==> config.mk <==
export PLATFORM = ihp-sg13g2
export DESIGN_NAME = scalar_issue_sched_flat
export DESIGN_NICKNAME = d
export VERILOG_FILES = /design/src/rtl/scalar_issue_sched_if.sv /design/src/rtl/scalar_issue_sched.sv /design/src/flat_wrapper.sv
export SDC_FILE = /design/constraint.sdc
export NUM_CORES = 1
export LEC_CHECK = 0
export BUFFER_PORTS_ARGS = -buffer_cell sg13g2_buf_2
export CAP_MARGIN = 20
export CELL_PAD_IN_SITES_DETAIL_PLACEMENT = 0
export CELL_PAD_IN_SITES_GLOBAL_PLACEMENT = 1
export CORE_MARGIN = 18
export CORE_UTILIZATION = 27
export DETAILED_ROUTE_END_ITERATION = 10
export GPL_TIMING_DRIVEN = 0
export PLACE_DENSITY_LB_ADDON = 0.1
export RECOVER_POWER = 25
export SYNTH_ARGS = -nofsm -noshare
export SYNTH_HDL_FRONTEND = slang
export SYNTH_SLANG_ARGS = --single-unit
==> constraint.sdc <==
create_clock -name clk -period 3.2 [get_ports clk]
set_input_delay 0.96 -clock clk [delete_from_list [all_inputs] [get_ports clk]]
set_output_delay 0.96 -clock clk [all_outputs]
set_load 0.005 [all_outputs]
==> src/rtl/scalar_issue_sched_if.sv <==
// IQ0 -> issue scheduler instruction handshake.
// Valid/ready: an instruction transfers on any cycle where in_valid and in_ready
// are both high at the rising clk edge. While in_valid is high and the transfer
// has not happened, the producer holds in_instr stable. in_ready is computed
// combinationally from in_instr (hazard check), so the producer must not make
// in_valid depend on in_ready.
interface scalar_issue_sched_if;
   logic        in_valid;
   logic [31:0] in_instr;
   logic        in_ready;

   modport master (output in_valid, output in_instr, input in_ready);
   modport slave  (input in_valid, input in_instr, output in_ready);
endinterface

==> src/rtl/scalar_issue_sched.sv <==
// Issue scheduler: feeds one instruction or NOP per cycle to the scalar core,
// stalls on RAW hazards the single WB->EX forwarding path cannot cover, and
// sequences core start-up and pipeline drain.
module scalar_issue_sched #(
   parameter logic [31:0] NOP_INSTR = 32'h0000_0000,
   parameter int          RD_LSB    = 20,
   parameter int          RS1_LSB   = 16,
   parameter int          RS2_LSB   = 12,
   parameter int          MAX_AGE   = 2,
   parameter int          DRAIN_CYC = 3
) (
   input  logic                 clk,
   input  logic                 rst,
   input  logic                 enable,
   scalar_issue_sched_if.slave  iq,
   output logic [31:0]          issue_instr,
   output logic                 issue_bubble,
   output logic                 drained,
   output logic [15:0]          bubble_cnt,
   output logic [1:0]           dbg_state
);

   typedef enum logic [1:0] {
      ST_IDLE  = 2'd0,
      ST_RUN   = 2'd1,
      ST_DRAIN = 2'd2
   } state_e;

   // One issued slot: does it write a register, and which one.
   typedef struct packed {
      logic       wr;
      logic [3:0] rd;
   } hist_t;

   localparam int CW = (DRAIN_CYC > 2) ? $clog2(DRAIN_CYC) : 1;

   state_e         state_q, state_d;
   hist_t          h1_q, h1_d, h2_q, h2_d, h3_q, h3_d;
   logic [CW-1:0]  drain_cnt_q, drain_cnt_d;
   logic [31:0]    issue_instr_q, issue_instr_d;
   logic           issue_bubble_q, issue_bubble_d;
   logic           drained_q, drained_d;
   logic [15:0]    bubble_cnt_q, bubble_cnt_d;

   logic [3:0] rd, rs1, rs2;
   logic       hit2, hit3, hazard, in_ready;

   assign rd  = iq.in_instr[RD_LSB  +: 4];
   assign rs1 = iq.in_instr[RS1_LSB +: 4];
   assign rs2 = iq.in_instr[RS2_LSB +: 4];

   // Producers at distance 2 (and 3 without regfile write-through) are out of
   // forwarding reach; distance 1 is forwarded WB->EX. S0 is never a dependency.
   assign hit2 = h2_q.wr && (h2_q.rd != 4'd0) && ((rs1 == h2_q.rd) || (rs2 == h2_q.rd));
   assign hit3 = h3_q.wr && (h3_q.rd != 4'd0) && ((rs1 == h3_q.rd) || (rs2 == h3_q.rd));
   assign hazard = hit2 || ((MAX_AGE == 3) && hit3);

   assign in_ready    = (state_q == ST_RUN) && enable && !hazard;
   assign iq.in_ready = in_ready;

   // Next-state, issue slot, history shift and bubble counting.
   always_comb begin
      state_d        = state_q;
      drain_cnt_d    = drain_cnt_q;
      issue_instr_d  = NOP_INSTR;
      issue_bubble_d = 1'b0;
      bubble_cnt_d   = bubble_cnt_q;
      h1_d           = '0;
      h2_d           = h1_q;
      h3_d           = h2_q;
      case (state_q)
         ST_IDLE: begin
            if (enable) state_d = ST_RUN;
         end
         ST_RUN: begin
            if (!enable) begin
               state_d     = ST_DRAIN;
               drain_cnt_d = CW'(DRAIN_CYC - 1);
            end else if (iq.in_valid) begin
               if (hazard) begin
                  issue_bubble_d = 1'b1;
                  if (bubble_cnt_q != 16'hFFFF) bubble_cnt_d = bubble_cnt_q + 16'd1;
               end else begin
                  issue_instr_d = iq.in_instr;
                  h1_d.wr       = (iq.in_instr != NOP_INSTR);
                  h1_d.rd       = rd;
               end
            end
         end
         ST_DRAIN: begin
            if (drain_cnt_q <= CW'(1)) state_d = ST_IDLE;
            if (drain_cnt_q != '0) drain_cnt_d = drain_cnt_q - CW'(1);
         end
         default: state_d = ST_IDLE;
      endcase
      drained_d = (state_d == ST_IDLE);
   end

   // State and registered outputs; reset discards everything in flight.
   always_ff @(posedge clk) begin
      if (rst) begin
         state_q        <= ST_IDLE;
         h1_q           <= '0;
         h2_q           <= '0;
         h3_q           <= '0;
         drain_cnt_q    <= '0;
         issue_instr_q  <= NOP_INSTR;
         issue_bubble_q <= 1'b0;
         drained_q      <= 1'b1;
         bubble_cnt_q   <= 16'd0;
      end else begin
         state_q        <= state_d;
         h1_q           <= h1_d;
         h2_q           <= h2_d;
         h3_q           <= h3_d;
         drain_cnt_q    <= drain_cnt_d;
         issue_instr_q  <= issue_instr_d;
         issue_bubble_q <= issue_bubble_d;
         drained_q      <= drained_d;
         bubble_cnt_q   <= bubble_cnt_d;
      end
   end

   assign issue_instr  = issue_instr_q;
   assign issue_bubble = issue_bubble_q;
   assign drained      = drained_q;
   assign bubble_cnt   = bubble_cnt_q;
   assign dbg_state    = state_q;

endmodule

==> src/flat_wrapper.sv <==
// flat-port wrapper written by rule: the top's interface ports become plain ports
module scalar_issue_sched_flat 
#(
   parameter logic [31:0] NOP_INSTR = 32'h0000_0000,
   parameter int          RD_LSB    = 20,
   parameter int          RS1_LSB   = 16,
   parameter int          RS2_LSB   = 12,
   parameter int          MAX_AGE   = 2,
   parameter int          DRAIN_CYC = 3
)
  (clk, rst, enable, issue_instr, issue_bubble, drained, bubble_cnt, dbg_state, iq_in_valid, iq_in_instr, iq_in_ready);
  scalar_issue_sched_if iq_i ();
  input  logic clk;
  input  logic rst;
  input  logic enable;
  output logic [31:0] issue_instr;
  output logic issue_bubble;
  output logic drained;
  output logic [15:0] bubble_cnt;
  output logic [1:0] dbg_state;
  input wire logic [$bits(iq_i.in_valid)-1:0] iq_in_valid;
  input wire logic [$bits(iq_i.in_instr)-1:0] iq_in_instr;
  output wire logic [$bits(iq_i.in_ready)-1:0] iq_in_ready;
  assign iq_i.in_valid = iq_in_valid;
  assign iq_i.in_instr = iq_in_instr;
  assign iq_in_ready = iq_i.in_ready;
  scalar_issue_sched #(.NOP_INSTR(NOP_INSTR), .RD_LSB(RD_LSB), .RS1_LSB(RS1_LSB), .RS2_LSB(RS2_LSB), .MAX_AGE(MAX_AGE), .DRAIN_CYC(DRAIN_CYC)) u_core (.clk(clk), .rst(rst), .enable(enable), .iq(iq_i), .issue_instr(issue_instr), .issue_bubble(issue_bubble), .drained(drained), .bubble_cnt(bubble_cnt), .dbg_state(dbg_state));
endmodule
* After elaboration in Yosys (flattened, before gate mapping)
Cells that the tools add are included.
** Word-level totals
- Bits in registers :: 64
- Memories kept :: 0
- Memory bits (read-only) :: 0
- Output and inout port bits :: 53
- RAM bits :: 0
- Latch bits :: 0
- Logic and storage cells :: 47
- Bits of input ports :: 36
** Cells by class
- Bitwise operators :: 3
- Shift-type cells :: 0
- Add/subtract/negate cells :: 2
- Div/mod/pow operators :: 0
- Muxes and demuxes :: 8
- Equal/unequal tests :: 7
- $lt $le $gt $ge :: 1
- Reductions and logical operators :: 16
- Multipliers :: 0
** Operators with widths (count)
- 32-bit nonzero test :: 1
- 16-bit by 1-bit adder with 16-bit output, second input constant :: 1
- 16-bit inequality test, second input constant :: 1
- 2-bit 2-to-1 mux :: 5
- 4-bit equality test :: 2
- 2-bit case mux with 3 select lines :: 1
- 5-bit AND reduction :: 1
- 5-bit OR reduction :: 1
- 1-bit logical AND :: 4
- 2-bit logical NOT :: 2
- 2-bit case mux with 2 select lines :: 1
- 2-bit nonzero test :: 2
- 4-bit nonzero test :: 1
- 4-bit OR reduction :: 1
- 1-bit inverter :: 3
- 3-bit AND reduction :: 1
- 2-bit by 1-bit equality test with 1-bit output, second input constant :: 1
- 2-bit equality test, second input constant :: 1
- 2-bit by 1-bit less-or-equal comparator with 1-bit output, second input constant :: 1
- 2-bit by 1-bit inequality test with 1-bit output, second input constant :: 1
- 2-bit inequality test, second input constant :: 1
- 2-bit by 1-bit subtractor with 2-bit output, second input constant :: 1
- 1-bit logical NOT :: 1
- 1-bit logical OR :: 1
- 1-bit 2-to-1 mux :: 1

* Depth between registers and ports, before layout
Gate-level depths: netlist (run 1).
- Depth in word-level cells :: 5
- Mapped depth :: 7

* Worst setup path after synthesis (run 1)
Ideal clock, no wire load.
- Path type :: in2out
- Start point :: input port iq_in_instr[17]
- End point :: output port iq_in_ready
- Setup slack :: 0.805 ns
- Path buffers :: 0
- Required time :: 2.240 ns
- Stages :: 4
- Data arrival time :: 1.435 ns
- Path through :: xnor2_1 > nand4_1 > a21oi_2 > nor2_1
** Between the ends
- Longest elaborated chain between the ends :: 5
** RTL lines
- from (decl) :: RTL line flat_wrapper.sv:22 : input wire logic [$bits(iq_i.in_instr)-1:0] iq_in_instr;
- 4-bit equality test :: RTL line scalar_issue_sched.sv:54 : assign hit2 = h2_q.wr && (h2_q.rd != 4'd0) && ((rs1 == h2_q.rd) || (rs2 == h2_q.rd));
- 1-bit logical OR :: RTL line scalar_issue_sched.sv:54
- 1-bit logical AND :: RTL line scalar_issue_sched.sv:54
- 1-bit logical NOT :: RTL line scalar_issue_sched.sv:58 : assign in_ready = (state_q == ST_RUN) && enable && !hazard;
- 1-bit logical AND :: RTL line scalar_issue_sched.sv:58
- to (decl) :: RTL line flat_wrapper.sv:23 : output wire logic [$bits(iq_i.in_ready)-1:0] iq_in_ready;
Every way passes these cells.

* Final worst setup path (run 1)
- Start point :: input port iq_in_instr[13]
- End point :: output port iq_in_ready
Same word-level chain as after synthesis.

==> summary.md, run 1 <==
| Metric | Value |
|---|---|
| Worst-Skew Late Latency | 0.33 ns |
| Fin crit share | 84.7% |
| Non-filler cells, final | 401 |
| Longest Clk Path Bufs | 2 |
| Slew @ Worst Pin | 0.260 ns |
| Post-Route Setup TNS | 0 ns |
| Sw frac | 14.9% |
| Vias per inst | 4.80 |
| First-pass GRT wire length | 14.7 mm |
| Max-Cap Viols | 0 |
| Kind of end point of the critical path | output pin |
| TritonCTS clock tree | built |
| Die Wd | 167 um |
| Fin. Hold Viols | 0 |
| Root Buffer | buf_4 |
| Yosys top cell area share | 63.8% |
| Critical path class | primary input to output pin |
| Dpl hpwl | 7.69 mm |
| Htree depth | 4 |
| FP Rows | 34 |
| Final WS setup | 0.490 ns |
| Vias | 1924 |
| Initial antenna violation count | 0 |
| First-pass DRT Iterations | 4 |
| Relative slew slack | 89.6% |
| Synth top area cells | dfrbpq_1, and2_1, xnor2_1 |
| Diode count | 0 |
| Cts hold-fix bufs | 0 |
| Post-Syn Area | 4610 sq um |
| RSZ-0062 raised after global routing | false |
| Leak pwr | 0.676 uW |
| Sw Pwr | 249 uW |
| Num Clock Sinks | 60 |
| Cell variety after synth | 32 |
| HP Class | flop to flop |
| P per Cell Area | 268 nW/um^2 |
| Total CTS buffers | 17 |
| Register area share after synthesis | 63.8% |
| Setup WS pre-CTS | 0.468 ns |
| Die Area | 27800 sq um |
| Wire per inst | 23.9 um |
| Die height | 167 um |
| ANT nets after route | 0 |
| WP data required | 2.24 ns |
| YS warnings | 1 |
| Internal Power | 1420 uW |
| Cts repair resizes | 0 |
| Pins over their fanout limit | 1 |
| Status | finished, violations left |
| Gate power share | 3.0% |
| Core ar. | 16700 sq um |
| Tap cells | 0 |
| Placed cell count | 380 |
| Max-slew violation count | 0 |
| Starting Density | 27.6% |
| Worst Setup Start Kind | primary input |
| Worst Skew | 0.00518 ns |
| Final setup violation count | 0 |
| Syn-to-layout area delta | 35.6% |
| Post-CTS setup buffers | 0 |
| Maximum vdd drop | 2610 uV |
| Largest net degree at the start of global routing | 17 |
| Final wirelength | 9.60 mm |
| Vias in the first global route | 2116 |
| Yosys top cell by area | dfrbpq_1 |
| Max Freq | 0.369 GHz |
| GRT Overall Usage | 4.95% |
| Avg Cell Area, Syn | 20.2 sq um |
| Final RePlAce weighted congestion | 0.542 |
| Flops & latches, synth | 60 |
| Max Fanout on Critical Path | 4 |
| Clk pin slew, worst setup/hold paths | 0.03 ns |
| Failing checks | fanout limit |
| Nets | 435 |
| I/O pins | 89 |
| Share of layout cells above drive strength 1 | 23.4% |
| Clock Power Share | 35.7% |
| DRC viols | 0 |
| Port buffer count | 87 |
| Final Critical Period | 2.71 ns |
| GRT overflow | 0 |
| DR iter-0 viols | 77 |
| Worst EP arrival | 1.75 ns |
| Cells after synthesis | 228 |
| Part of the power in registers | 61.3% |
path summary, 6_finish.rpt:
check / startpoint / endpoint / slack [ns] / depth (start not counted)
worst max-delay path: iq_in_instr[13] / iq_in_ready / 0.49 / 6
worst min register to register: u_core.h1_q[4] / u_core.h2_q[4] / 0.26 / 1
worst min-delay path: u_core.h1_q[4] / u_core.h2_q[4] / 0.26 / 1
worst max register to register: u_core.h2_q[2] / u_core.issue_instr[18] / 1.76 / 7
registers in the layout (all words and copies together), names as in the netlist:
register	cells
u_core.drain_cnt_q	2
u_core.h2_q	5
u_core.bubble_cnt	16
u_core.issue_instr	32
u_core.drained	1
u_core.dbg_state	2
u_core.h1_q	1
u_core.issue_bubble	1
worst max-delay path, cell delays in order:
cell,delay [ns]
buf_1,0.09
xnor2_1,0.10
nand4_1,0.25
a21oi_2,0.18
nor2_1,0.09
buf_2,0.09
layer usage:
metal | part of all wire (%) | global-route usage (%) | routed length (um) | vias up
Metal5 | 0 | 0 | 0 | -
Metal4 | 0.14 | 0 | 13 | 0
Metal3 | 46 | 8.34 | 4440 | 2
Metal2 | 54 | 11.9 | 5140 | 805
Metal1 | - | - | - | 1117
logic make-up after synthesis:
| logic type | after synthesis | share of synthesized area (%) |
|---|---|---|
| AOI/OAI and AO/OA | 21 | 4.53 |
| muxes | 1 | 0.394 |
| xor gates and xnor gates | 14 | 4.41 |
| other | 1 | 0.157 |
| DFF | 60 | 63.8 |
| buffers and inverters | 17 | 2.48 |
| and+or+nand+nor | 114 | 24.3 |
synthesized netlist by cell type:
| master | n |
|---|---|
| a21oi_1 | 8 |
| a21oi_2 | 1 |
| a221oi_1 | 2 |
| a22oi_1 | 1 |
| and2_1 | 34 |
| and3_1 | 2 |
| and4_1 | 2 |
| and4_2 | 1 |
| buf_1 | 10 |
| buf_2 | 1 |
| dfrbpq_1 | 60 |
| inv_1 | 6 |
| mux2_1 | 1 |
| nand2_1 | 5 |
| nand2_2 | 2 |
| nand2b_1 | 3 |
| nand3_1 | 11 |
| nand4_1 | 10 |
| nor2_1 | 14 |
| nor2b_1 | 10 |
| nor2b_2 | 1 |
| nor3_1 | 1 |
| nor3_2 | 1 |
| nor4_1 | 9 |
| nor4_2 | 1 |
| o21ai_1 | 9 |
| or3_1 | 5 |
| or3_2 | 1 |
| or4_2 | 1 |
| tiehi | 1 |
| xnor2_1 | 9 |
| xor2_1 | 5 |
cells in the final DEF (no fill, tap or decap), drive strengths merged:
cell | synthesis | routed
a21oi | 9 | 9
a221oi | 2 | 2
a22oi | 1 | 1
and2 | 34 | 34
and3 | 2 | 2
and4 | 3 | 3
buf | 11 | 121
dfrbpq | 60 | 60
inv | 6 | 10
mux2 | 1 | 1
nand2 | 7 | 7
nand2b | 3 | 3
nand3 | 11 | 11
nand4 | 10 | 10
nor2 | 14 | 14
nor2b | 11 | 11
nor3 | 2 | 2
nor4 | 10 | 10
o21ai | 9 | 9
or3 | 6 | 6
or4 | 1 | 1
tiehi | 1 | 60
xnor2 | 9 | 9
xor2 | 5 | 5
power groups by stage:
| stage | logic (uW) | clock network (uW) | registers, uW |
|---|---|---|---|
| global placement | 50.7 | 0 | 1040 |
| floorplan | 22.6 | 0 | 1030 |
| CTS | 52.4 | 619 | 1020 |
| global route | 58.6 | 652 | 1020 |
| detailed placement | 52.2 | 0 | 1040 |
| finish | 51.0 | 597 | 1030 |
cell type report:
cell class,instances,area [sq um]
fillers,1100,10500
flip-flops and latches,60,2940
multi-input cells,150,1550
repair buffers,93,797
tie cells,60,435
clock buffers,17,392
plain buffers,11,81.6
inverters,6,32.7
clock inverters,4,21.8
metrics by stage:
step | power (uW) | hold WS (ns) | util [%] | cell area [sq um]
after floorplan | 1060 | 0.246 | - | 5040
after global placement | 1090 | 0.252 | 34.8 | 5830
after detailed placement | 1090 | 0.252 | 35.1 | 5870
after CTS | 1700 | 0.261 | 37.6 | 6280
after global routing | 1740 | 0.269 | 37.4 | 6250
final | 1670 | 0.257 | 37.4 | 6250
(Power assumes the default switching activity.)
==> run 2: changes to the inputs <==
==> constraint.sdc (replaced) <==
create_clock -name clk -period 2.3 [get_ports clk]
set_input_delay 0.69 -clock clk [delete_from_list [all_inputs] [get_ports clk]]
set_output_delay 0.69 -clock clk [all_outputs]
set_load 0.005 [all_outputs]
==> summary.md, run 2 (synthesized netlist as in run 1, its figures left out) <==
| Metric | Value |
|---|---|
| Crit-path slowest cell | nand4_1 |
| Maximum vdd drop | 3630 uV |
| Internal Power | 1980 uW |
| Cts repair resizes | 0 |
| Startpoint of the tightest hold check path | u_core.h1_q[4] |
| Hold Path End | u_core.h2_q[4] |
| Post-Route Setup TNS | 0 ns |
| Syn-to-layout area delta | 35.6% |
| Worst Setup Start Kind | primary input |
| RSZ-0062 raised after global routing | false |
| Final wirelength | 9.60 mm |
| Relative slew slack | 89.6% |
| Die height | 167 um |
| Clock Power Share | 35.7% |
| Largest register FFs | 32 |
| TritonCTS clock tree | built |
| Sw Pwr | 346 uW |
| Worst EP arrival | 1.46 ns |
| Final WS setup | 0.149 ns |
| Die Area | 27800 sq um |
| I/O pins | 89 |
| GRT overflow | 0 |
| Setup WS pre-CTS | 0.108 ns |
| Longest Clk Path Bufs | 2 |
| Hold_ws | 0.257 ns |
| GRT Overall Usage | 4.95% |
| ANT nets after route | 0 |
| Final Critical Period | 2.15 ns |
| First-pass DRT Iterations | 4 |
| Worst-Skew Late Latency | 0.33 ns |
| FP Rows | 34 |
| Clk pin slew, worst setup/hold paths | 0.03 ns |
| DR iter-0 viols | 77 |
| Failing checks | fanout limit |
| Num Clock Sinks | 60 |
| Max Fanout on Critical Path | 4 |
| DRC viols | 0 |
| Fin crit share | 93.5% |
| Post-layout util | 37.4% |
| Leak pwr | 0.676 uW |
| Hold Path Cell Cnt | 1 |
| Commonest non-fill, non-tap cell in the layout | buf_2 |
| WP data required | 1.61 ns |
| Diode count | 0 |
| Sw frac | 14.9% |
| Root Buffer | buf_4 |
| Wire per inst | 23.9 um |
| Vias | 1923 |
| Pins over their fanout limit | 1 |
| HP Class | flop to flop |
| Max incr delay on CP | 0.25 ns |
| Nets | 435 |
| Die Wd | 167 um |
| Max-slew violation count | 0 |
| Vias per inst | 4.80 |
| Max Freq | 0.465 GHz |
| Htree depth | 4 |
| Critical path class | primary input to output pin |
| Gate power share | 3.1% |
| P per Cell Area | 373 nW/um^2 |
| Vias in the first global route | 2116 |
| RR Endpoint | u_core.issue_instr[18] |
| FF-to-FF path depth | 7 |
| Post-place instance area | 5870 sq um |
| Tap cells | 0 |
| Largest net degree at the start of global routing | 17 |
| Dpl hpwl | 7.69 mm |
| Post-CTS setup buffers | 0 |
| Kind of end point of the critical path | output pin |
| Worst Skew | 0.00518 ns |
| Final RePlAce weighted congestion | 0.542 |
| Cts hold-fix bufs | 0 |
| CP top delay family | simple AND/OR/NAND/NOR gates |
| Max-Cap Viols | 0 |
| Most frequent cells in the layout | buf_2, dfrbpq_1, tiehi |
| Initial antenna violation count | 0 |
| Share of layout cells above drive strength 1 | 23.7% |
| First-pass GRT wire length | 14.7 mm |
| Post-layout instance area | 6250 sq um |
| Starting Density | 27.6% |
| Status | finished, violations left |
| WP buf/inv | 2 |
| Worst r2r src | u_core.h2_q[2] |
| Core ar. | 16700 sq um |
| Final setup violation count | 0 |
| Port buffer count | 87 |
| Most frequent CP cell | buf_2 |
| Crit path cell chain | buf_2, xnor2_1, nand4_1, a21oi_2, nor2_1, buf_2 |
| Worst R2R Setup Slack | 0.86 ns |
| Total CTS buffers | 17 |
| Part of the power in registers | 61.3% |
| Slew @ Worst Pin | 0.260 ns |
| Fin. Hold Viols | 0 |
[run 2: how the worst max path moves through the flow]
stage	start	to	slack, ns	cells after the start
final	iq_in_instr[18]	iq_in_ready	0.15	6
after global routing	iq_in_instr[13]	iq_in_ready	0.04	6
after CTS	iq_in_instr[18]	iq_in_ready	0.10	6
after detailed placement	iq_in_instr[17]	iq_in_ready	0.11	6
after global placement	iq_in_instr[19]	iq_in_ready	0.10	6
after floorplan	iq_in_instr[17]	iq_in_ready	0.45	4
[run 2: area by class of cell]
cell class | instances | area [sq um]
Fill cell | 1100 | 10500
Tie cell | 60 | 435
Multi-Input combinational cell | 150 | 1550
Buffer | 11 | 81.6
Clock buffer | 17 | 392
Timing Repair Buffer | 93 | 798
Clock inverter | 4 | 21.8
Sequential cell | 60 | 2940
Inverter | 6 | 32.7
[run 2: power by group through the flow]
| stage | sequential [uW] | combinational, uW | clock (uW) |
|---|---|---|---|
| after CTS | 1430 | 72.9 | 862 |
| after global placement | 1440 | 70.5 | 0 |
| final | 1430 | 71.2 | 831 |
| after global routing | 1430 | 81.7 | 907 |
| after detailed placement | 1440 | 72.7 | 0 |
| after floorplan | 1440 | 31.5 | 0 |
[run 2: through the flow]
stage,std cells,power (uW)
after CTS,401,2360
after global placement,374,1510
final,401,2330
after global routing,401,2410
after detailed placement,380,1510
after floorplan,287,1470
[run 2: per-layer routing]
metal | track usage [%] | vias up | routed length (um)
Metal1 | - | 1117 | -
Metal2 | 11.9 | 804 | 5140
Metal3 | 8.34 | 2 | 4440
Metal4 | 0 | 0 | 13
Metal5 | 0 | - | 0
==> run 3: changes to the inputs <==
--- a/config.mk
+++ b/config.mk
@@ -10,11 +10,10 @@
 export CELL_PAD_IN_SITES_DETAIL_PLACEMENT = 0
 export CELL_PAD_IN_SITES_GLOBAL_PLACEMENT = 1
 export CORE_MARGIN = 18
-export CORE_UTILIZATION = 27
+export CORE_UTILIZATION = 37
 export DETAILED_ROUTE_END_ITERATION = 10
 export GPL_TIMING_DRIVEN = 0
 export PLACE_DENSITY_LB_ADDON = 0.1
-export RECOVER_POWER = 25
 export SYNTH_ARGS = -nofsm -noshare
 export SYNTH_HDL_FRONTEND = slang
 export SYNTH_SLANG_ARGS = --single-unit
==> summary.md, run 3 (synthesized netlist as in run 1, its figures left out) <==
| Metric | Value |
|---|---|
| Core ar. | 12200 sq um |
| HP Class | flop to flop |
| Final setup violation count | 0 |
| Post-place instance area | 5870 sq um |
| Htree depth | 4 |
| Status | finished, violations left |
| Initial antenna violation count | 0 |
| Crit path to | iq_in_ready |
| Vias | 1951 |
| Share of layout cells above drive strength 1 | 28.4% |
| Die Wd | 148 um |
| Max-Cap Viols | 0 |
| DR WL Metal4 | 16 um |
| Crit-path slowest cell | nand4_1 |
| Die Area | 21800 sq um |
| Max incr delay on CP | 0.25 ns |
| Cts repair resizes | 0 |
| Largest register FFs | 32 |
| Worst EP arrival | 1.44 ns |
| Root Buffer | buf_4 |
| GRT Overall Usage | 6.01% |
| Dpl hpwl | 7.30 mm |
| Wire per inst | 22.4 um |
| Total Power | 2320 uW |
| I/O pins | 89 |
| Slew @ Worst Pin | 0.295 ns |
| Most frequent CP cell | buf_2 |
| Relative slew slack | 88.2% |
| Gate power share | 3.1% |
| TritonCTS clock tree | built |
| Num Clock Sinks | 60 |
| Post-Route Setup TNS | 0 ns |
| Worst-Skew Late Latency | 0.33 ns |
| Max Freq | 0.470 GHz |
| Fin. Hold Viols | 0 |
| Leak pwr | 0.400 uW |
| Longest Clk Path Bufs | 2 |
| First-pass DRT Iterations | 4 |
| Commonest non-fill, non-tap cell in the layout | buf_2 |
| Setup WS pre-CTS | 0.155 ns |
| Largest net degree at the start of global routing | 17 |
| Register area | 2940 sq um |
| Sw Pwr | 332 uW |
| Worst setup path startpoint | iq_in_instr[17] |
| Layout fillers | 721 |
| ANT nets after route | 0 |
| Maximum vdd drop | 6700 uV |
| Post-layout instance area | 6280 sq um |
| Part of the power in registers | 61.6% |
| Crit path cell chain | buf_2, xnor2_1, nand4_1, a21oi_2, nor2_1, buf_2 |
| First-pass GRT wire length | 14.0 mm |
| Vias per inst | 4.87 |
| DR iter-0 viols | 67 |
| Clock Power Share | 35.3% |
| Worst r2r src | u_core.dbg_state[1] |
| Metal2 WL | 4.89 mm |
| Clk pin slew, worst setup/hold paths | 0.03 ns |
| Diode count | 0 |
| FP Rows | 29 |
| Worst Skew | 0.00219 ns |
| Area of the multi-input gates | 1550 sq um |
| WP data required | 1.61 ns |
| Most frequent cells in the layout | buf_2, dfrbpq_1, tiehi |
| Port buffer count | 87 |
| Final Critical Period | 2.13 ns |
| RSZ-0062 raised after global routing | false |
| Max-slew violation count | 0 |
| P per Cell Area | 368 nW/um^2 |
| Total CTS buffers | 17 |
| Max Fanout on Critical Path | 4 |
| Kind of end point of the critical path | output pin |
| Syn-to-layout area delta | 36.3% |
| Final WS setup | 0.173 ns |
| Metal3 wire len | 4.06 mm |
| Hold_ws | 0.257 ns |
| Worst R2R Setup Slack | 0.87 ns |
| RR Endpoint | u_core.issue_instr[17] |
| Post-CTS setup buffers | 0 |
| Starting Density | 37.8% |
| Critical path class | primary input to output pin |
| Pins over their fanout limit | 1 |
| Fin crit share | 92.5% |
| FF-to-FF path depth | 6 |
| Failing checks | fanout limit |
| Final wirelength | 8.98 mm |
| Cts hold-fix bufs | 0 |
| Sw frac | 14.3% |
| Worst Setup Start Kind | primary input |
| GRT overflow | 0 |
| Die height | 148 um |
| Tap cells | 0 |
| DRC viols | 0 |
| Internal Power | 1980 uW |
| Final RePlAce weighted congestion | 0.561 |
| Vias in the first global route | 2141 |
| Nets | 435 |
run 3: cell count changes in the layout (fill, tap and decap cells not counted):
cell	previous run	this run
buf_1	35	16
buf_2	69	88
run 3: final cells by class:
type	instances	share of cell area (%)
flip-flops and latches	60	46.8
inverters	6	0.520
clock buffers	17	6.24
clock inverters	4	0.347
repair buffers	93	13.3
plain buffers	11	1.30
tie cells	60	6.93
multi-input cells	150	24.6
run 3: critical path, delay by kind of cell:
family | cells | cell delay (ns)
simple gates | 2 | 0.32
compound gates | 1 | 0.18
buf+inv | 2 | 0.15
xor+xnor | 1 | 0.09
run 3: how the worst min path moves through the flow:
| stage | startpoint | to | slack, ns | depth (start not counted) |
|---|---|---|---|---|
| final | u_core.h1_q[4] | u_core.h2_q[4] | 0.26 | 1 |
| after global placement | u_core.h1_q[4] | u_core.h2_q[4] | 0.25 | 1 |
| after detailed placement | u_core.h1_q[4] | u_core.h2_q[4] | 0.25 | 1 |
| after global routing | u_core.h1_q[4] | u_core.h2_q[4] | 0.26 | 1 |
| after CTS | u_core.h1_q[4] | u_core.h2_q[4] | 0.26 | 1 |
| after floorplan | u_core.h1_q[4] | u_core.h2_q[4] | 0.25 | 1 |
run 3: metrics by stage:
step,utilization [%],cells
floorplan,-,287
global placement,47.7,374
detailed placement,48.1,380
CTS,51.5,401
global route,51.5,401
finish,51.5,401
run 3: per-layer routing:
metal / track usage [%] / share of wire (%)
Metal5: 0 / 0.13
Metal4: 0 / 0.18
Metal3: 9.90 / 45
Metal2: 14.7 / 54
run 3: power groups by stage:
stage	combinational, uW	clock (uW)	sequential (uW)
after floorplan	31.5	0	1440
after global placement	68.7	0	1440
after detailed placement	71.6	0	1440
after CTS	71.8	842	1430
after global routing	82.3	893	1430
final	72.0	816	1430
